--- src/rtl/mmu_pkg.sv ---
// mmu_pkg: shared encodings, context record and FSM states for the MMU context sequencer
package mmu_pkg;
   localparam int NUM_CTX_DEF = 4;
   localparam logic [3:0] RS_CR0 = 4'd0;
   localparam logic [3:0] RS_AR0 = 4'd1;
   localparam logic [3:0] RS_AR1 = 4'd2;
   localparam logic [3:0] RS_AR2 = 4'd3;
   localparam logic [3:0] RS_AR3 = 4'd4;
   localparam logic [2:0] FLD_LAST = 3'd4;
   typedef enum logic [2:0] {
      ST_IDLE,
      ST_REQBUS,
      ST_SETUP,
      ST_STROBE,
      ST_HOLD,
      ST_DONE
   } state_t;
   typedef struct packed {
      logic [3:0]      mask;
      logic [3:0][6:0] page;
   } ctx_t;
   // field counter walks ar0..ar3 first so the enable mask in cr0 lands last
   function automatic logic [3:0] fld_rs(input logic [2:0] f);
      return f == 3'd0 ? RS_AR0 : f == 3'd1 ? RS_AR1 : f == 3'd2 ? RS_AR2 : f == 3'd3 ? RS_AR3 : RS_CR0;
   endfunction
   function automatic logic [7:0] fld_data(input ctx_t c, input logic [2:0] f);
      return f == FLD_LAST ? {4'b0, c.mask} : {1'b0, c.page[f[1:0]]};
   endfunction
endpackage

--- src/rtl/mmu_ctx_seq_if.sv ---
// mmu_ctx_seq_if: config, switch handshake, CPU bus hold and MMU write-port signals
interface mmu_ctx_seq_if;
   logic       cfg_we;
   logic [1:0] cfg_ctx;
   logic [2:0] cfg_sel;
   logic [6:0] cfg_data;
   logic       sw_req;
   logic [1:0] sw_ctx;
   logic       sw_ack;
   logic       sw_done;
   logic       busy;
   logic [1:0] cur_ctx;
   logic       bus_req;
   logic       bus_grant;
   logic       mmu_en_n;
   logic       wr_n;
   logic [3:0] rs;
   logic [7:0] data_out;
   modport slave (
      input  cfg_we, cfg_ctx, cfg_sel, cfg_data, sw_req, sw_ctx, bus_grant,
      output sw_ack, sw_done, busy, cur_ctx, bus_req, mmu_en_n, wr_n, rs, data_out
   );
   modport master (
      output cfg_we, cfg_ctx, cfg_sel, cfg_data, sw_req, sw_ctx, bus_grant,
      input  sw_ack, sw_done, busy, cur_ctx, bus_req, mmu_en_n, wr_n, rs, data_out
   );
endinterface

--- src/rtl/mmu_ctx_table.sv ---
// mmu_ctx_table: per-context mask/page storage, one field write port and one whole-context read port
module mmu_ctx_table
   import mmu_pkg::*;
#(
   parameter int NUM_CTX = NUM_CTX_DEF
) (
   input  logic       clk,
   input  logic       reset,
   input  logic       we_i,
   input  logic [1:0] waddr_i,
   input  logic [2:0] wsel_i,
   input  logic [6:0] wdata_i,
   input  logic [1:0] raddr_i,
   output ctx_t       rdata_o
);
   ctx_t tbl_q [NUM_CTX];
   // field write: sel 0 is the mask, 1..4 map to page0..3, 5..7 are dropped
   always_ff @(posedge clk) begin
      if (reset) begin
         for (int i = 0; i < NUM_CTX; i++) tbl_q[i] <= '0;
      end else if (we_i && int'(waddr_i) < NUM_CTX) begin
         if (wsel_i == 3'd0) tbl_q[waddr_i].mask <= wdata_i[3:0];
         else if (wsel_i <= 3'd4) tbl_q[waddr_i].page[wsel_i[1:0] - 2'd1] <= wdata_i;
      end
   end
   assign rdata_o = int'(raddr_i) < NUM_CTX ? tbl_q[raddr_i] : '0;
endmodule

--- src/rtl/mmu_ctx_seq.sv ---
// mmu_ctx_seq: holds the CPU bus and replays a snapshotted context into the MMU register port
module mmu_ctx_seq
   import mmu_pkg::*;
#(
   parameter int NUM_CTX = NUM_CTX_DEF
) (
   input logic          clk,
   input logic          reset,
   mmu_ctx_seq_if.slave io
);
   state_t     state_q;
   logic [2:0] fld_q;
   ctx_t       snap_q;
   logic [1:0] idx_q;
   logic [1:0] cur_q;
   ctx_t       rd;
   logic       accept;
   logic       active;
   mmu_ctx_table #(.NUM_CTX(NUM_CTX)) u_tbl (
      .clk    (clk),
      .reset  (reset),
      .we_i   (io.cfg_we),
      .waddr_i(io.cfg_ctx),
      .wsel_i (io.cfg_sel),
      .wdata_i(io.cfg_data),
      .raddr_i(io.sw_ctx),
      .rdata_o(rd)
   );
   assign accept = state_q == ST_IDLE && io.sw_req && !reset;
   assign active = state_q == ST_SETUP || state_q == ST_STROBE || state_q == ST_HOLD;
   // sequencer: a lost grant in any write phase falls back to REQBUS and retries the same field
   always_ff @(posedge clk) begin
      if (reset) begin
         state_q <= ST_IDLE;
         fld_q   <= '0;
         snap_q  <= '0;
         idx_q   <= '0;
         cur_q   <= '0;
      end else begin
         case (state_q)
            ST_IDLE: if (accept) begin
               snap_q  <= rd;
               idx_q   <= io.sw_ctx;
               fld_q   <= '0;
               state_q <= ST_REQBUS;
            end
            ST_REQBUS: if (io.bus_grant) state_q <= ST_SETUP;
            ST_SETUP:  state_q <= io.bus_grant ? ST_STROBE : ST_REQBUS;
            ST_STROBE: state_q <= io.bus_grant ? ST_HOLD : ST_REQBUS;
            ST_HOLD: begin
               if (!io.bus_grant) state_q <= ST_REQBUS;
               else if (fld_q == FLD_LAST) state_q <= ST_DONE;
               else begin
                  fld_q   <= fld_q + 3'd1;
                  state_q <= ST_SETUP;
               end
            end
            ST_DONE: begin
               cur_q   <= idx_q;
               state_q <= ST_IDLE;
            end
            default: state_q <= ST_IDLE;
         endcase
      end
   end
   assign io.sw_ack   = accept;
   assign io.sw_done  = state_q == ST_DONE;
   assign io.busy     = state_q != ST_IDLE;
   assign io.bus_req  = active || state_q == ST_REQBUS;
   assign io.cur_ctx  = cur_q;
   assign io.mmu_en_n = !(io.bus_grant && (state_q == ST_SETUP || state_q == ST_STROBE));
   assign io.wr_n     = !(io.bus_grant && state_q == ST_STROBE);
   assign io.rs       = active ? fld_rs(fld_q) : RS_CR0;
   assign io.data_out = active ? fld_data(snap_q, fld_q) : 8'd0;
endmodule
--- src/flat_wrapper.sv ---
// flat-port wrapper written by rule: the top's interface ports become plain ports
module mmu_ctx_seq_flat import mmu_pkg::*;
#(
   parameter int NUM_CTX = NUM_CTX_DEF
)
  (clk, reset, io_cfg_we, io_cfg_ctx, io_cfg_sel, io_cfg_data, io_sw_req, io_sw_ctx, io_bus_grant, io_sw_ack, io_sw_done, io_busy, io_cur_ctx, io_bus_req, io_mmu_en_n, io_wr_n, io_rs, io_data_out);
  mmu_ctx_seq_if io_i ();
  input logic clk;
  input logic reset;
  input wire logic [$bits(io_i.cfg_we)-1:0] io_cfg_we;
  input wire logic [$bits(io_i.cfg_ctx)-1:0] io_cfg_ctx;
  input wire logic [$bits(io_i.cfg_sel)-1:0] io_cfg_sel;
  input wire logic [$bits(io_i.cfg_data)-1:0] io_cfg_data;
  input wire logic [$bits(io_i.sw_req)-1:0] io_sw_req;
  input wire logic [$bits(io_i.sw_ctx)-1:0] io_sw_ctx;
  input wire logic [$bits(io_i.bus_grant)-1:0] io_bus_grant;
  output wire logic [$bits(io_i.sw_ack)-1:0] io_sw_ack;
  output wire logic [$bits(io_i.sw_done)-1:0] io_sw_done;
  output wire logic [$bits(io_i.busy)-1:0] io_busy;
  output wire logic [$bits(io_i.cur_ctx)-1:0] io_cur_ctx;
  output wire logic [$bits(io_i.bus_req)-1:0] io_bus_req;
  output wire logic [$bits(io_i.mmu_en_n)-1:0] io_mmu_en_n;
  output wire logic [$bits(io_i.wr_n)-1:0] io_wr_n;
  output wire logic [$bits(io_i.rs)-1:0] io_rs;
  output wire logic [$bits(io_i.data_out)-1:0] io_data_out;
  assign io_i.cfg_we = io_cfg_we;
  assign io_i.cfg_ctx = io_cfg_ctx;
  assign io_i.cfg_sel = io_cfg_sel;
  assign io_i.cfg_data = io_cfg_data;
  assign io_i.sw_req = io_sw_req;
  assign io_i.sw_ctx = io_sw_ctx;
  assign io_i.bus_grant = io_bus_grant;
  assign io_sw_ack = io_i.sw_ack;
  assign io_sw_done = io_i.sw_done;
  assign io_busy = io_i.busy;
  assign io_cur_ctx = io_i.cur_ctx;
  assign io_bus_req = io_i.bus_req;
  assign io_mmu_en_n = io_i.mmu_en_n;
  assign io_wr_n = io_i.wr_n;
  assign io_rs = io_i.rs;
  assign io_data_out = io_i.data_out;
  mmu_ctx_seq #(.NUM_CTX(NUM_CTX)) u_core (.clk(clk), .reset(reset), .io(io_i));
endmodule
--- config.mk ---
export PLATFORM = asap7
export DESIGN_NAME = mmu_ctx_seq_flat
export DESIGN_NICKNAME = d
export VERILOG_FILES = /design/src/rtl/mmu_pkg.sv /design/src/rtl/mmu_ctx_seq_if.sv /design/src/rtl/mmu_ctx_table.sv /design/src/rtl/mmu_ctx_seq.sv /design/src/flat_wrapper.sv
export SDC_FILE = /design/constraint.sdc
export NUM_CORES = 1
export LEC_CHECK = 0
export BUFFER_PORTS_ARGS = -buffer_cell BUFx4_ASAP7_75t_R
export CAP_MARGIN = 25
export CORE_MARGIN = 1
export CORE_UTILIZATION = 30
export CORNER = TC
export CTS_BUF_LIST = BUFx16f_ASAP7_75t_R
export DETAILED_ROUTE_END_ITERATION = 12
export PLACE_DENSITY = 0.48
export SYNTH_ARGS = -nofsm -noshare
export SYNTH_HDL_FRONTEND = slang
export SYNTH_SLANG_ARGS = --single-unit
export TNS_END_PERCENT = 30
--- constraint.sdc ---
# times in ps, capacitances in fF
create_clock -name clk -period 290 [get_ports clk]
set_input_delay 43.5 -clock clk [delete_from_list [all_inputs] [get_ports clk]]
set_output_delay 43.5 -clock clk [all_outputs]
set_load 0.5 [all_outputs]
--- asap7_excerpts/config.mk ---
# Excerpt of asap7/config.mk
# The design's config.mk overrides what is set with ?=.
export DONT_USE_CELLS          = *x1p*_ASAP7* *xp*_ASAP7*
export DONT_USE_CELLS          += SDF* ICG*
export IO_PLACER_H             ?= M4
export IO_PLACER_V             ?= M5
export MIN_ROUTING_LAYER       ?= M2
export MIN_CLK_ROUTING_LAYER   ?= M4
export MAX_ROUTING_LAYER       ?= M7
--- asap7_excerpts/tech.lef ---
# Excerpt of asap7/lef/asap7_tech_1x_201209.lef
LAYER M2
  TYPE ROUTING ;
  DIRECTION HORIZONTAL ;
  WIDTH 0.018 ;
  PITCH 0.045 0.036 ;
END M2
LAYER M3
  TYPE ROUTING ;
  DIRECTION VERTICAL ;
  PITCH 0.036 ;
  WIDTH 0.018 ;
END M3
LAYER M4
  TYPE ROUTING ;
  DIRECTION HORIZONTAL ;
  PITCH 0.048 ;
  WIDTH 0.024 ;
END M4
LAYER M5
  TYPE ROUTING ;
  DIRECTION VERTICAL ;
  PITCH 0.048 ;
  WIDTH 0.024 ;
END M5
LAYER M6
  TYPE ROUTING ;
  DIRECTION HORIZONTAL ;
  PITCH 0.064 ;
  WIDTH 0.032 ;
END M6
LAYER M7
  TYPE ROUTING ;
  DIRECTION VERTICAL ;
  PITCH 0.064 ;
  WIDTH 0.032 ;
  TYPE ROUTING ;
  DIRECTION VERTICAL ;
END M7
# Excerpt of asap7/lef/asap7sc7p5t_28_R_1x_220121a.lef
SITE asap7sc7p5t
  CLASS CORE ;
  SIZE 0.054 BY 0.270 ;
END asap7sc7p5t
--- asap7_excerpts/setRC.tcl ---
# Excerpt of asap7/setRC.tcl
# Resistance in kohm and capacitance in fF, per um of wire. Final timing uses extracted values instead.
set_layer_rc -layer M2 -resistance 4.62311E-02 -capacitance 1.84542E-01
set_layer_rc -layer M3 -resistance 3.63251E-02 -capacitance 1.53955E-01
set_layer_rc -layer M4 -resistance 2.03083E-02 -capacitance 1.89434E-01
set_layer_rc -layer M5 -resistance 1.93005E-02 -capacitance 1.71593E-01
set_layer_rc -layer M6 -resistance 1.18619E-02 -capacitance 1.76146E-01
set_layer_rc -layer M7 -resistance 1.25311E-02 -capacitance 1.47030E-01
set_wire_rc -signal -resistance 3.23151E-02 -capacitance 1.73323E-01
set_wire_rc -clock -resistance 5.13971E-02 -capacitance 1.44549E-01
--- asap7_excerpts/cells.lib ---
/* Parts of the Liberty data used for synthesis and timing (excerpt, values as in the source). It
   holds, for a selection of cell families, the type with the most instances after synthesis (run
   1). Some cells of the worst setup path after synthesis (run 1) are included. Delay tables are
   given for some arcs of that path, cut to the rows and columns near its slews and loads. Where
   several tables fit an arc's edges, the slowest sets its delay; tables that set no delay on this
   path are left out. Further tables are examples, with their first few index points only. Units and
   nominal conditions, the same in each file, are given once. Other cells, attributes and tables are
   omitted. */
/* asap7/lib/NLDM/asap7sc7p5t_AO_RVT_TT_nldm_211120.lib.gz */
library (asap7sc7p5t_AO_RVT_TT_nldm_211120) {
  delay_model : table_lookup;
  capacitive_load_unit (1,ff);
  leakage_power_unit : "1pW";
  time_unit : "1ps";
  voltage_unit : "1V";
  nom_temperature : 25;
  nom_voltage : 0.7;
  operating_conditions (PVT_0P7V_25C) {
    process : 1;
    temperature : 25;
    voltage : 0.7;
  }
  lu_table_template (delay_template_7x7_x1) {
    variable_1 : input_net_transition;
    variable_2 : total_output_net_capacitance;
  }
  power_lut_template (power_template_7x7_x1) {
    variable_1 : input_transition_time;
    variable_2 : total_output_net_capacitance;
  }
  cell (AO21x1_ASAP7_75t_R) {
    area : 0.08748;
    leakage_power () {
      value : 121.333;
    }
    pin (Y) {
      direction : output;
      function : "(A1 * A2) + (B)";
      internal_power () {
        related_pin : "B";
        when : "(!A1 * !A2)";
        rise_power (power_template_7x7_x1) {
          index_1 ("5, 10, 20");
          index_2 ("0.72, 1.44");
          values ( \
            "0.101072, 0.105126", \
            "0.096912, 0.100737", \
            "0.092836, 0.0960597" \
          );
        }
      }
    }
    pin (A1) {
      direction : input;
      capacitance : 0.556025;
    }
    pin (A2) {
      direction : input;
      capacitance : 0.57002;
    }
    pin (B) {
      direction : input;
      capacitance : 0.570737;
    }
  }
  cell (AO21x2_ASAP7_75t_R) {
    area : 0.10206;
    pin (Y) {
      direction : output;
      function : "(A1 * A2) + (B)";
      timing () {
        related_pin : "B";
        timing_sense : positive_unate;
        timing_type : combinational;
        when : "(!A1 * A2)";
        cell_rise (delay_template_7x7_x1) {
          index_1 ("5, 10, 20, 40");
          index_2 ("1.44, 2.88");
          values ( \
            "15.6328, 18.9114", \
            "17.4474, 20.7418", \
            "20.6927, 23.9607", \
            "25.7721, 29.0122" \
          );
        }
      }
    }
    pin (A1) {
      direction : input;
      capacitance : 0.556339;
    }
    pin (A2) {
      direction : input;
      capacitance : 0.5718;
    }
    pin (B) {
      direction : input;
      capacitance : 0.572446;
    }
  }
}
/* asap7/lib/NLDM/asap7sc7p5t_INVBUF_RVT_TT_nldm_220122.lib.gz */
library (asap7sc7p5t_INVBUF_RVT_TT_nldm_211120) {
  lu_table_template (delay_template_7x7_x1) {
    variable_1 : input_net_transition;
    variable_2 : total_output_net_capacitance;
  }
  cell (BUFx2_ASAP7_75t_R) {
    area : 0.0729;
    leakage_power () {
      value : 136.426;
    }
    pin (Y) {
      direction : output;
      function : "A";
    }
    pin (A) {
      direction : input;
      capacitance : 0.534279;
    }
  }
  cell (BUFx6f_ASAP7_75t_R) {
    area : 0.1458;
    pin (Y) {
      direction : output;
      function : "A";
      timing () {
        related_pin : "A";
        timing_sense : positive_unate;
        timing_type : combinational;
        cell_fall (delay_template_7x7_x1) {
          index_1 ("5, 10, 20");
          index_2 ("2.88, 5.76");
          values ( \
            "15.8558, 18.1043", \
            "17.6858, 19.9362", \
            "21.2604, 23.4789" \
          );
        }
      }
    }
    pin (A) {
      direction : input;
      capacitance : 1.20287;
    }
  }
  cell (INVx1_ASAP7_75t_R) {
    area : 0.04374;
    leakage_power () {
      value : 51.1588;
    }
    pin (Y) {
      direction : output;
      function : "!A";
    }
    pin (A) {
      direction : input;
      capacitance : 0.619928;
    }
  }
}
/* asap7/lib/NLDM/asap7sc7p5t_OA_RVT_TT_nldm_211120.lib.gz */
library (asap7sc7p5t_OA_RVT_TT_nldm_211120) {
  lu_table_template (delay_template_7x7_x1) {
    variable_1 : input_net_transition;
    variable_2 : total_output_net_capacitance;
  }
  cell (OAI21x1_ASAP7_75t_R) {
    area : 0.11664;
    pin (Y) {
      direction : output;
      function : "(!A1 * !A2) + (!B)";
      timing () {
        related_pin : "A1";
        timing_sense : negative_unate;
        timing_type : combinational;
        cell_rise (delay_template_7x7_x1) {
          index_1 ("10, 20");
          index_2 ("5.76, 11.52");
          values ( \
            "31.5702, 53.9106", \
            "34.8714, 57.1136" \
          );
        }
      }
    }
    pin (A1) {
      direction : input;
      capacitance : 1.1124;
    }
    pin (A2) {
      direction : input;
      capacitance : 0.952497;
    }
    pin (B) {
      direction : input;
      capacitance : 1.25069;
    }
  }
}
/* asap7/lib/NLDM/asap7sc7p5t_SEQ_RVT_TT_nldm_220123.lib */
library (asap7sc7p5t_SEQ_RVT_TT_nldm_220123) {
  power_lut_template (passive_power_template_7x1) {
    variable_1 : input_transition_time;
  }
  cell (DFFHQNx1_ASAP7_75t_R) {
    area : 0.2916;
    leakage_power () {
      value : 229.737;
    }
    pin (QN) {
      direction : output;
      function : "IQN";
    }
    pin (CLK) {
      direction : input;
      capacitance : 0.474736;
      internal_power () {
        when : "(!D * !QN)";
        fall_power (passive_power_template_7x1) {
          index_1 ("5, 10, 20");
          values ( \
            "0.573837, 0.570405, 0.564506" \
          );
        }
      }
    }
    pin (D) {
      direction : input;
      capacitance : 0.558822;
    }
    ff (IQN,IQNN) {
      clocked_on : "CLK";
      next_state : "!D";
    }
  }
}
/* asap7/lib/NLDM/asap7sc7p5t_SIMPLE_RVT_TT_nldm_211120.lib.gz */
library (asap7sc7p5t_SIMPLE_RVT_TT_nldm_211120) {
  lu_table_template (delay_template_7x7_x1) {
    variable_1 : input_net_transition;
    variable_2 : total_output_net_capacitance;
  }
  cell (AND5x2_ASAP7_75t_R) {
    area : 0.2916;
    pin (Y) {
      direction : output;
      function : "(A * B * C * D * E)";
      timing () {
        related_pin : "E";
        timing_sense : positive_unate;
        timing_type : combinational;
        cell_rise (delay_template_7x7_x1) {
          index_1 ("40, 80");
          index_2 ("5.76, 11.52");
          values ( \
            "55.7327, 68.8504", \
            "60.1443, 73.3997" \
          );
        }
      }
    }
    pin (A) {
      direction : input;
      capacitance : 0.997415;
    }
    pin (B) {
      direction : input;
      capacitance : 0.948971;
    }
    pin (C) {
      direction : input;
      capacitance : 0.977818;
    }
    pin (D) {
      direction : input;
      capacitance : 0.947618;
    }
    pin (E) {
      direction : input;
      capacitance : 0.934934;
    }
  }
  cell (NOR2x1_ASAP7_75t_R) {
    area : 0.08748;
    leakage_power () {
      value : 82.0628;
    }
    pin (Y) {
      direction : output;
      function : "(!A * !B)";
    }
    pin (A) {
      direction : input;
      capacitance : 1.00136;
    }
    pin (B) {
      direction : input;
      capacitance : 1.01718;
    }
  }
}
# Yosys cells after proc, flatten, opt, wreduce, memory -nomap -nowiden
# Memories as Yosys holds them, arrays and structs flattened. A register that Yosys moved wholly into a read port is not among the register bits.
# Index checks and enable logic that the tools add are counted.
# word_totals
in_bits,19
mem_bits_rw,128
wordCells,80
memories,1
output_inout_bits,20
register_bits,10
# op_classes
muxes,36
n_reduce_logical,20
magnitude_cmp,4
addsub,2
eq_ne,13
# mem_list
name,depth,width,read_ports,rd_ports_with_merged_regs,wr,line,text
u_core.u_tbl.tbl_q,4,32,1,1,4,mmu_ctx_table.sv:16,ctx_t tbl_q [NUM_CTX];
# ops
operator,n
32-bit 2-to-1 mux,1
32-bit OR reduction,1
29-bit 2-to-1 mux,1
28-bit 2-to-1 mux,1
3-bit 2-to-1 mux,9
7-bit 2-to-1 mux,3
4-bit 2-to-1 mux,4
3-bit case mux with 5 select lines,1
7-bit binary-select mux with 2-bit select,1
7-bit demux with 2-bit select,1
3-bit by 2-bit equality test with 1-bit output (second input constant),4
1-bit 2-to-1 mux,10
3-bit equality test (second input constant),3
3-bit logical NOT,3
8-bit 2-to-1 mux,1
2-bit != test (second input constant),4
3-bit by 1-bit equality test with 1-bit output (second input constant),2
2-bit by 3-bit < comparator with 1-bit output (second input constant),2
3-bit case mux with 2 select lines,1
1-bit logical AND,5
2-bit 2-to-1 mux,2
2-bit AND reduction,2
4-bit AND reduction,1
3-bit by 1-bit adder with 3-bit output (second input constant),1
other kinds (7),11

# Longest topological paths before layout
# Gate-level depths: netlist (run 1).
# logic_depth
depth_word,8
depth_mapped,7
ltp_nobuf,5

# By module
# From an unflattened synthesis (run 1), not the netlist that was laid out.
# unflattened
cells_unflattened,1024
hier_area_um2,130.987
# by_module_without_submodules
mod,n_inst,seq_area_each_um2,area_per_inst_um2,cells_each
mmu_ctx_table,1,37.325,99.086,781
mmu_ctx_seq,1,12.247,31.901,243

# Worst setup path before layout (run 1)
# Ideal clock, no wire load.
# synth_path
path_kind,input to register
from,input port io_cfg_sel[0]
to,memory u_core.u_tbl.tbl_q[2][15] (netlist bit)
n_path_buf,2
required_time_ps,271.7
path_stages,6
arrival_time_ps,231.5
setup_slack_ps,40.2
setup_ps,18.3
cell_sequence,BUFx6f > OAI21x1 > AND5x2 > BUFx3 > AND3x1 > AO21x2
# synth_lines
element,line,text
from (decl),flat_wrapper.sv:12,input wire logic [$bits(io_i.cfg_sel)-1:0] io_cfg_sel;
to (decl),mmu_ctx_table.sv:16,

# Worst setup path in the final report (run 1)
# layout_path
from,register u_core.fld_q[1]
to,output port io_data_out[2]
# layout_via
elab_chain_len,4
elab_cells_between_ends,5
classes_between,eq/ne: 1; mux: 4
# layout_lines
element,line,text
from (decl),mmu_ctx_seq.sv:12,logic [2:0] fld_q;
from (signal assigned),mmu_ctx_seq.sv:54,fld_q <= fld_q + 3'd1;
7-bit binary-select mux with 2-bit select,mmu_pkg.sv:27,"return f == FLD_LAST ? {4'b0, c.mask} : {1'b0, c.page[f[1:0]]};"
7-bit 2-to-1 mux (not written as such),mmu_pkg.sv:27,
7-bit 2-to-1 mux *,mmu_pkg.sv:27,
8-bit 2-to-1 mux *,mmu_ctx_seq.sv:74,"assign io.data_out = active ? fld_data(snap_q, fld_q) : 8'd0;"
to (decl),flat_wrapper.sv:25,output wire logic [$bits(io_i.data_out)-1:0] io_data_out;
# Mark *: on every way between the ends. The rest lies on a longest branch, timed or not. The select of a mux whose other input is x is not followed.

# The excerpt's cells in the synthesized netlist (run 1)
# synth_cell_usage
cell,n,total_area_um2
DFFHQNx1,170,49.572
AO21x1,163,14.259
INVx1,87,3.805
BUFx2,81,5.905
NOR2x1,74,6.474
OAI21x1,50,5.832
AO21x2,30,3.062
BUFx6f,7,1.021
AND5x2,2,0.583
other types (23),340,37.777
total,1004,128.289

# Slew, load and delay along the worst setup path after synthesis (run 1)
# Ideal clock, no wire load.
# synth_path_start
path_kind,input to register
port_arrival_ps,43.5
# synth_arcs
cell,arc,edge_in_out,input_transition_ps,fanout,output_load_fF,cell_delay_ps
BUFx6f,A->Y,fall->fall,0.0,8,5.74,16.3
OAI21x1,A1->Y,fall->rise,11.2,10,6.39,34.4
AND5x2,E->Y,rise->rise,61.7,10,7.81,62.8
BUFx3,A->Y,rise->rise,44.0,10,5.53,32.7
AND3x1,B->Y,rise->rise,21.1,1,0.57,25.8
AO21x2,B->Y,rise->rise,11.8,1,0.56,16.0
# synth_path_end
arrival_time_ps,231.5
required_time_ps,271.7
setup_slack_ps,40.2

==> impl_metrics.py, run 1 <==
metrics = {
    "layout": {
        "areaGrowthSynthToFinish_pct": 12.0,
        "multi_input_area_sq_um": 67.6,
        "layout-drive-gt1-share": 0.282,
        "fillers": 1975,
        "antenna_diode_count": 0,
        "layout.area.seq_sq_um": 49.6,
        "final_net_count": 1032,
        "post_layout_nonfiller_instances": 1178,
    },
    "worst_setup_path": {
        "timing.critical_path.slowest_cell_delay_ps": 75,
        "setup.worst_path.start_class": "flip-flop",
        "worst_r2r_startpoint": "u_core.state_q[1]",
        "cp-end-kind": "output pin",
        "setup.worst_path.end": "io_data_out[2]",
        "crit_cells": 5,
        "timing_worst_setup_path_type": "reg -> out",
        "slowest_cell_on_crit_path": "DFFHQNx2",
        "maximum_fanout_count_along_the_critical_path": 6,
        "startpoint": "u_core.fld_q[1]",
        "reg2reg_depth": 6,
        "critPathRequiredTime_ps": 247,
        "crit_path_cell_trace": "NAND2x2 > NOR2x1 > NAND2x1 > OA211x2 > BUFx6f",
        "regToRegEndpoint": "u_core.snap_q[8]",
        "worst_endpoint_data_arrival_time_ps": 265,
        "critical-path-top-delay-family": "simple AND/OR/NAND/NOR gates",
        "critical_path_buf_inv_count": 1,
        "reg2reg_setup_slack_ps": 31,
    },
    "synth": {
        "synth_cell_type_count": 32,
        "synth-simple-area-share": 0.175,
        "ys_seq_area_frac": 0.386,
        "post-synth-top-area-cell": "DFFHQNx1",
        "yosysMostFrequentCell": "DFFHQNx1",
        "yosys-top-cells-area": "DFFHQNx1, AO21x1, AOI211x1",
        "post-synth-top-area-fraction": 0.386,
        "ys_top_cells_by_count": "DFFHQNx1, AO21x1, INVx1",
        "async_set_or_reset_register_ratio_after_synthesis": 0,
        "combinational_family_with_the_most_area_after_synthesis": "compound AO/OA/AOI/OAI gates",
        "mappedNetlistArea_sq_um": 128,
        "post_synth.cell_area_avg_sq_um": 0.128,
        "synth_cells": 1004,
        "synth.ff_latch_count": 170,
        "synth-adder-area-share": 0,
        "compound_gate_portion_of_the_synthesized_area": 0.345,
        "ys_warn_count": 1,
        "yosys.area_share.xor_xnor": 0.00250,
        "synth_top_flop_cell": "DFFHQNx1",
    },
    "placed_design": {
        "pre_cts_ws_ps": 15.6,
        "hpwl_mm": 2.00,
        "globalplace.congestion": 0.551,
        "portBuffers": 36,
        "dpl.cell_count": 1139,
    },
    "drt": {
        "detail-route-antenna-nets": 0,
        "detailroute.via_count": 8828,
        "drt_iter0_drc": 202,
        "drt-vias-per-instance": 7.49,
        "wl_m4_um": 149,
        "wl_m3_mm": 1.37,
        "remaining_drc_errors": 0,
        "wl_per_cell_um": 2.53,
        "route.layer.m2.wl_mm": 1.42,
        "drt_pre_antenna_iters": 4,
        "totalWireLength_mm": 2.98,
    },
    "power": {
        "combinationalPowerShare": 0.112,
        "pwr-share-seq": 0.413,
        "vdd_ir_drop_max_mv": 4.96,
        "power.switching_w": 0.000456,
        "cellPowerDensity_mw_per_mm2": 12800,
        "power.clock.fraction": 0.475,
        "p_leak_nw": 142,
        "sw_frac_of_total": 0.248,
        "cell_internal_pwr_w": 0.00139,
    },
    "grt": {
        "grt_first_pass_wirelength_mm": 4.45,
        "track_usage": 0.0703,
        "via_count_of_the_first_global_routing_pass": 7711,
        "grt_start_max_net_pins": 90,
        "global_route.overflow_total": 0,
    },
    "die": {
        "site_rows": 76,
        "start_util": 0.303,
        "die_area_sq_um": 514,
        "die-width_um": 22.7,
        "num_io_pins": 39,
        "core_region_area_sq_um": 423,
        "fp.dieH_um": 22.7,
    },
    "cts": {
        "max-clock-path-buffers": 2,
        "cts_num_sinks": 170,
        "numCtsBuffers": 17,
        "worst_skew_pair.late_latency_ps": 73,
        "cts_root_buf": "BUFx16f",
        "cts_tree": "done",
        "clk_pin_slew_ps": 13,
        "post_cts_hold_buffer_count": 0,
        "ctsHtreeMaxLevel": 4,
    },
    "timing": {
        "finalClockSkew_ps": 18.4,
        "layout_min_cycle_time_ps": 309,
        "finalHoldWorstSlack_ps": 19.7,
        "maxSlewViolCount": 0,
        "rsz0062_at_grt": "true",
        "worst_slack_ps": -18.9,
        "report.final.hold_viol_count": 0,
        "fmax_mhz": 3240,
        "slew-limit-headroom": 0.342,
        "timing.final.crit_share": 1.07,
        "tightest_slew_ps": 210,
        "setup_violations": 10,
    },
    "outcome": {
        "failed_checks": "negative setup slack",
        "outcome": "finished, violations left",
    },
    "min_path": {
        "hold_path_class": "in -> reg",
    },
    "flow_run": {
        "drv_cap": 0,
    },
}
-- state kept, by name (all words and copies together), names as in the netlist --
name                count
u_core.fld_q            3
u_core.idx_q            2
u_core.io.cur_ctx       2
u_core.snap_q          32
u_core.state_q          3
u_core.u_tbl.tbl_q    128
-- layout by cell type, fill, tap and decap left out, types with 3 or more instances in the layout --
cell type and count:
AO21x2 30, BUFx3 35, BUFx6f 18, AND3x1 65, OA211x2 60, AO21x1 163
BUFx4 25, AOI211x1 42, BUFx4f 3, NOR2x1 72, NAND2x1 57, OAI22x1 4
BUFx16f 23, INVx1 86, AND2x2 3, NOR3x1 7, DFFHQNx1 166, OAI21x1 50
OR3x1 4, OR2x2 5, AND4x1 13, DFFHQNx2 4, OA21x2 53, INVx2 4
BUFx10 3
-- power groups by stage --
stage,Sequential (W),Clock [W],Combinational [W]
final,0.000761,0.000874,0.000206
after global routing,0.000761,0.000903,0.000217
after CTS,0.000762,0.000882,0.000206
after detailed placement,0.000782,0,0.000200
after global placement,0.000782,0,0.000200
after floorplan,0.000778,0,0.000160
-- area by class of cell --
class                   instances  share of cell area
clock buffers                  23              0.0514
clock inverters                 9             0.00650
inverters                      87              0.0268
multi-input cells             649               0.470
flip-flops and latches        170               0.346
well taps                     152              0.0309
tie cells                       2            0.000609
repair buffers                 86              0.0679
-- metrics by stage --
stage | instance area, sq um | power, W | TNS [ps] | util
CTS | 143 | 0.00185 | -220 | 0.339
floorplan | 128 | 0.000938 | 0 | -
finish | 144 | 0.00184 | -132 | 0.339
global placement | 134 | 0.000982 | 0 | 0.316
detailed placement | 134 | 0.000982 | 0 | 0.316
global route | 144 | 0.00188 | -228 | 0.339
-- per-layer routing --
| metal | vias up | GRT usage | share of wire |
|---|---|---|---|
| M5 | 0 | 0.0140 | 0.013 |
| M7 | - | 0 | 0 |
| M6 | 0 | 0 | 0 |
| M2 | 5018 | 0.183 | 0.48 |
| M1 | 3495 | - | - |
| M3 | 282 | 0.129 | 0.46 |
| M4 | 33 | 0.0168 | 0.050 |
-- what timing repair did --
| item | 4_1_cts | 5_1_grt |
|---|---|---|
| setup buffers | 6 | 1 |
| pin swaps | 8 | 0 |
| setup endpoints to repair | 14 | 14 |
| resized for setup | 28 | 6 |
-- worst min path at each step --
stage	start	end	slack, ps	cells past startpoint
2_1_floorplan	io_cfg_data[6]	u_core.u_tbl.tbl_q[1][27]	62	2
3_3_place_gp	u_core.u_tbl.tbl_q[3][2]	u_core.u_tbl.tbl_q[3][2]	65	2
6_report	io_cfg_data[4]	u_core.u_tbl.tbl_q[0][18]	20	2
5_1_grt	io_cfg_data[4]	u_core.u_tbl.tbl_q[0][18]	22	2
4_1_cts	io_cfg_data[5]	u_core.u_tbl.tbl_q[1][5]	25	2
3_5_place_dp	u_core.u_tbl.tbl_q[3][21]	u_core.u_tbl.tbl_q[3][21]	65	2
-- kinds of logic after synthesis --
kind of cell | Yosys count
AO/OA/AOI/OAI | 406
AND/OR/NAND/NOR | 241
buffers and inverters | 184
flip-flops | 170
XOR/XNOR | 2
other | 1
No activity file was read; power rests on OpenSTA's default activity.
==> run 2, diff against run 1 <==
--- a/config.mk
+++ b/config.mk
@@ -12,6 +12,7 @@
 export CORNER = TC
 export CTS_BUF_LIST = BUFx16f_ASAP7_75t_R
 export DETAILED_ROUTE_END_ITERATION = 12
+export MAX_ROUTING_LAYER = M5
 export PLACE_DENSITY = 0.48
 export SYNTH_ARGS = -nofsm -noshare
 export SYNTH_HDL_FRONTEND = slang
==> impl_metrics.py, run 2 (same netlist as run 1, synthesis figures left out) <==
metrics = {
    "layout": {
        "final_net_count": 1037,
        "largest_reg_flops": 128,
        "layout-drive-gt1-share": 0.286,
        "areaGrowthSynthToFinish_pct": 12.2,
        "biggestRegsByFlops": "u_core.u_tbl.tbl_q x128, u_core.snap_q x32",
        "layout.area.seq_sq_um": 49.6,
        "mostFrequentLayoutCell": "DFFHQNx1",
        "final_core_utilization": 0.340,
        "max_flop_register": "u_core.u_tbl.tbl_q",
        "fillers": 1981,
        "antenna_diode_count": 0,
        "mostFrequentLayoutCells": "DFFHQNx1, AO21x1, INVx1",
        "multi_input_area_sq_um": 67.5,
    },
    "power": {
        "vdd_ir_drop_max_mv": 6.01,
        "p_leak_nw": 143,
        "cell_internal_pwr_w": 0.00131,
        "power.clock.fraction": 0.454,
        "cellPowerDensity_mw_per_mm2": 12400,
        "combinationalPowerShare": 0.117,
        "pwr-share-seq": 0.428,
        "power.switching_w": 0.000472,
        "sw_frac_of_total": 0.266,
    },
    "placed_design": {
        "portBuffers": 36,
        "globalplace.congestion": 0.589,
        "hpwl_mm": 2.11,
    },
    "timing": {
        "layout_min_cycle_time_ps": 307,
        "setup_violations": 11,
        "fmax_mhz": 3260,
        "timing.setup.tns_ps": -138,
        "rsz0062_at_grt": "true",
        "maxSlewViolCount": 0,
        "worst_slack_ps": -16.9,
        "timing.final.crit_share": 1.06,
        "report.final.hold_viol_count": 0,
        "slew-limit-headroom": 0.639,
        "finalClockSkew_ps": 6.65,
        "tightest_slew_ps": 116,
    },
    "cts": {
        "cts_root_buf": "BUFx16f",
        "cts_tree": "done",
        "cts_num_sinks": 170,
        "numCtsBuffers": 17,
        "ctsHtreeMaxLevel": 4,
        "clk_pin_slew_ps": 14,
        "worst_skew_pair.late_latency_ps": 62,
        "post_cts_hold_buffer_count": 0,
        "max-clock-path-buffers": 2,
    },
    "worst_setup_path": {
        "timing.critical_path.slowest_cell_delay_ps": 74,
        "slowest_cell_on_crit_path": "DFFHQNx2",
        "critPathRequiredTime_ps": 247,
        "maximum_fanout_count_along_the_critical_path": 7,
        "worst_endpoint_data_arrival_time_ps": 263,
        "critical_path_buf_inv_count": 1,
        "setup.worst_path.start_class": "flip-flop",
        "timing_worst_setup_path_type": "reg -> out",
        "crit_path_cell_trace": "NAND2x2 > NOR2x1 > OR2x6 > OA211x2 > BUFx6f",
        "cp-end-kind": "output pin",
        "critical-path-top-delay-family": "flip-flops",
    },
    "grt": {
        "via_count_of_the_first_global_routing_pass": 7623,
        "grt_first_pass_wirelength_mm": 4.58,
        "track_usage": 0.0953,
        "grt_start_max_net_pins": 57,
        "global_route.overflow_total": 0,
    },
    "flow_run": {
        "drv_cap": 0,
    },
    "min_path": {
        "hold_path_class": "in -> reg",
    },
    "drt": {
        "remaining_drc_errors": 0,
        "drt_pre_antenna_iters": 4,
        "detailroute.via_count": 8894,
        "totalWireLength_mm": 3.10,
        "drt-vias-per-instance": 7.52,
        "detail-route-antenna-nets": 0,
        "drt_iter0_drc": 226,
        "wl_per_cell_um": 2.62,
    },
    "die": {
        "site_rows": 76,
        "num_io_pins": 39,
        "fp.dieH_um": 22.7,
        "core_region_area_sq_um": 423,
        "start_util": 0.303,
        "die_area_sq_um": 514,
        "die-width_um": 22.7,
    },
    "outcome": {
        "failed_checks": "negative setup slack",
        "outcome": "finished, violations left",
    },
}
==> run 2: cell count changes in the layout (fill, tap and decap cells not counted), sizes merged <==
cell  delta
INV      +4
BUF      +1
==> run 2: power groups by stage <==
stage	Clock [W]	Combinational, W	Sequential (W)
after floorplan	0	0.000160	0.000778
after global routing	0.000842	0.000219	0.000762
after global placement	0	0.000201	0.000782
after CTS	0.000817	0.000208	0.000762
after detailed placement	0	0.000202	0.000782
final	0.000808	0.000209	0.000762
==> run 2: path summary, 6_finish.rpt <==
check	from	end	slack, ps	cells past startpoint
worst min register to register	u_core.u_tbl.tbl_q[3][23]	u_core.u_tbl.tbl_q[3][23]	66	2
worst max-delay path	u_core.state_q[0]	io_data_out[3]	-17	5
worst min-delay path	io_sw_req	u_core.state_q[0]	28	3
worst max register to register	u_core.state_q[0]	u_core.fld_q[1]	3	8
==> run 2: metal layers <==
metal / up-vias / GRT usage / wire, um
M1: 3504 / - / -
M2: 5034 / 0.196 / 1490
M3: 309 / 0.132 / 1400
M4: 47 / 0.0140 / 159
M5: 0 / 0.0159 / 47
M6: 0 / - / 0
M7: - / - / 0
==> run 2: timing repair <==
action | CTS | global route
endpoints found under the setup margin | 14 | 26
pin swaps | 9 | 5
setup buffers | 8 | 1
resized for setup | 29 | 9
==> run 2: cell type report <==
| type | instances | share of cell area |
|---|---|---|
| multi-input combinational | 649 | 0.469 |
| sequential | 170 | 0.345 |
| timing repair buffer | 91 | 0.0751 |
| clock buffer | 19 | 0.0423 |
| tap | 152 | 0.0308 |
| inverter | 87 | 0.0267 |
| clock inverter | 13 | 0.0105 |
| tie | 2 | 0.000608 |
==> run 2: worst reg2reg max path, stage by stage, from the launching register on <==
cell and delay (ps):
DFFHQNx2 70, BUFx6f 25, NAND3x2 13, OR3x1 34, BUFx6f 21, BUFx6f 25, BUFx12f 25, OA211x2 43
AO21x1 22
==> run 2: per-stage QoR <==
stage          instances  setup WS [ps]  power, W  instance area, sq um  hold WS (ps)
3_3_place_gp        1142           11.8  0.000984                   134          65.2
4_1_cts             1182          -23.7   0.00179                   143          21.1
3_5_place_dp        1142           13.3  0.000984                   134          65.3
2_1_floorplan       1005           40.2  0.000938                   128          62.0
5_1_grt             1183          -25.7   0.00182                   144          25.4
6_report            1183          -16.9   0.00178                   144          28.4
==> run 3, diff against run 2 <==
--- a/config.mk
+++ b/config.mk
@@ -5,6 +5,7 @@
 export SDC_FILE = /design/constraint.sdc
 export NUM_CORES = 1
 export LEC_CHECK = 0
+export ABC_AREA = 1
 export BUFFER_PORTS_ARGS = -buffer_cell BUFx4_ASAP7_75t_R
 export CAP_MARGIN = 25
 export CORE_MARGIN = 1
==> impl_metrics.py, run 3 <==
metrics = {
    "power": {
        "power.clock.fraction": 0.439,
        "cell_internal_pwr_w": 0.00127,
        "power.switching_w": 0.000438,
        "pwr-share-seq": 0.434,
        "combinationalPowerShare": 0.127,
        "p_leak_nw": 131,
        "cellPowerDensity_mw_per_mm2": 11800,
        "vdd_ir_drop_max_mv": 4.90,
        "sw_frac_of_total": 0.257,
    },
    "grt": {
        "via_count_of_the_first_global_routing_pass": 7576,
        "global_route.overflow_total": 0,
        "track_usage": 0.0918,
        "grt_start_max_net_pins": 65,
        "grt_first_pass_wirelength_mm": 4.40,
    },
    "drt": {
        "drt_iter0_drc": 126,
        "wl_m3_mm": 1.36,
        "detail-route-antenna-nets": 0,
        "wl_m4_um": 130,
        "totalWireLength_mm": 2.92,
        "detailroute.via_count": 8127,
        "wl_per_cell_um": 2.63,
        "route.layer.m2.wl_mm": 1.41,
        "remaining_drc_errors": 0,
        "drt_pre_antenna_iters": 4,
        "drt-vias-per-instance": 7.31,
    },
    "timing": {
        "report.final.hold_viol_count": 0,
        "finalClockSkew_ps": 6.24,
        "setup_violations": 10,
        "worst_slack_ps": -24.8,
        "fmax_mhz": 3180,
        "slew-limit-headroom": 0.624,
        "timing.final.crit_share": 1.09,
        "rsz0062_at_grt": "true",
        "layout_min_cycle_time_ps": 315,
        "maxSlewViolCount": 0,
        "tightest_slew_ps": 120,
    },
    "synth": {
        "synth_top_flop_cell": "DFFHQNx1",
        "ys_seq_area_frac": 0.384,
        "ys_warn_count": 1,
        "mappedNetlistArea_sq_um": 129,
        "ys_top_cells_by_count": "DFFHQNx1, OAI21x1, NAND3x1",
        "synth_cells": 906,
        "yosysMostFrequentCell": "DFFHQNx1",
        "synth_cell_type_count": 28,
        "async_set_or_reset_register_ratio_after_synthesis": 0,
        "post_synth.cell_area_avg_sq_um": 0.142,
        "post-synth-top-area-fraction": 0.384,
        "yosys-top-cells-area": "DFFHQNx1, NAND3x1, OAI21x1",
        "synth.ff_latch_count": 170,
        "post-synth-top-area-cell": "DFFHQNx1",
    },
    "die": {
        "num_io_pins": 39,
        "core_region_area_sq_um": 424,
        "start_util": 0.304,
        "fp.dieH_um": 22.7,
        "die_area_sq_um": 517,
        "site_rows": 76,
        "die-width_um": 22.7,
    },
    "layout": {
        "final_net_count": 967,
        "fillers": 1967,
        "max_flop_register": "u_core.u_tbl.tbl_q",
        "multi_input_area_sq_um": 69.9,
        "mostFrequentLayoutCell": "DFFHQNx1",
        "antenna_diode_count": 0,
        "largest_reg_flops": 128,
        "stdcell_area_sq_um": 145,
        "layout.area.seq_sq_um": 49.6,
        "layout-drive-gt1-share": 0.257,
        "post_layout_nonfiller_instances": 1112,
        "mostFrequentLayoutCells": "DFFHQNx1, OAI21x1, NAND3x1",
        "areaGrowthSynthToFinish_pct": 12.3,
        "biggestRegsByFlops": "u_core.u_tbl.tbl_q x128, u_core.snap_q x32",
    },
    "cts": {
        "cts_root_buf": "BUFx16f",
        "post_cts_hold_buffer_count": 0,
        "ctsHtreeMaxLevel": 4,
        "cts_tree": "done",
        "numCtsBuffers": 17,
        "max-clock-path-buffers": 2,
        "clk_pin_slew_ps": 12,
        "worst_skew_pair.late_latency_ps": 62,
        "cts_num_sinks": 170,
    },
    "outcome": {
        "outcome": "finished, violations left",
        "failed_checks": "negative setup slack",
    },
    "flow_run": {
        "drv_cap": 0,
    },
    "placed_design": {
        "dpl.cell_count": 1076,
        "postPlaceCellArea_sq_um": 137,
        "hpwl_mm": 2.03,
        "portBuffers": 36,
        "globalplace.congestion": 0.601,
    },
    "worst_setup_path": {
        "worst_endpoint_data_arrival_time_ps": 271,
        "critPathRequiredTime_ps": 247,
        "timing_worst_setup_path_type": "reg -> out",
        "setup.worst_path.start_class": "flip-flop",
        "cp-end-kind": "output pin",
        "maximum_fanout_count_along_the_critical_path": 5,
    },
    "min_path": {
        "hold_path_class": "in -> reg",
    },
}
-- run 3: critical path: stages, from the launching register on --
cell      delay, ps
DFFHQNx1         62
NAND2x1          27
NOR2x1           17
AO21x2           35
BUFx6f           24
OAI21x1          10
AOI21x1          14
BUFx4f           21
-- run 3: repair_timing --
action                     4_1_cts  5_1_grt
setup endpoints to repair       11       12
setup buffers                    3        2
pin swaps                        1        2
resized for setup               12        3
-- run 3: final cells by class --
class / count / share of cell area
Sequential cell: 170 / 0.342
Multi-Input combinational cell: 606 / 0.483
Tie cell: 2 / 0.000604
Timing Repair Buffer: 106 / 0.0821
Tap cell: 152 / 0.0306
Clock buffer: 19 / 0.0421
Inverter: 45 / 0.0143
Clock inverter: 12 / 0.00483
-- run 3: power groups by stage --
stage | clock network [W] | registers [W] | logic, W
2_1_floorplan | 0 | 0.000758 | 0.000171
3_3_place_gp | 0 | 0.000761 | 0.000215
3_5_place_dp | 0 | 0.000761 | 0.000215
4_1_cts | 0.000759 | 0.000742 | 0.000216
5_1_grt | 0.000784 | 0.000742 | 0.000228
6_report | 0.000750 | 0.000742 | 0.000217
-- run 3: path summary, 6_finish.rpt --
path	start	to	slack, ps	cells after the start
worst max-delay path	u_core.state_q[0]	io_data_out[0]	-25	7
worst min-delay path	io_bus_grant	u_core.state_q[0]	27	4
worst max register to register	u_core.state_q[1]	u_core.snap_q[14]	18	8
worst min register to register	u_core.u_tbl.tbl_q[1][22]	u_core.u_tbl.tbl_q[1][22]	50	1
-- run 3: cell families after synthesis --
group,synth area share
AND/OR/NAND/NOR,0.253
buffers and inverters,0.0736
flip-flops,0.384
other,0.000339
AO/OA/AOI/OAI,0.288
-- run 3: per-stage QoR --
step	setup slack (ps)	hold WS (ps)	power (W)	utilization	TNS, ps
2_1_floorplan	32.1	49.2	0.000930	-	0
3_3_place_gp	4.80	50.5	0.000975	0.323	0
3_5_place_dp	3.23	50.6	0.000975	0.323	0
4_1_cts	-28.3	21.7	0.00172	0.340	-250
5_1_grt	-36.8	26.9	0.00175	0.341	-347
6_report	-24.8	26.9	0.00171	0.341	-215
-- run 3: per-layer routing --
metal / vias to the layer above / part of all wire / track usage
M7: - / 0 / -
M6: 0 / 0 / -
M5: 0 / 0.0086 / 0.0105
M4: 21 / 0.044 / 0.0183
M3: 209 / 0.47 / 0.132
M2: 4667 / 0.48 / 0.184
M1: 3230 / - / -
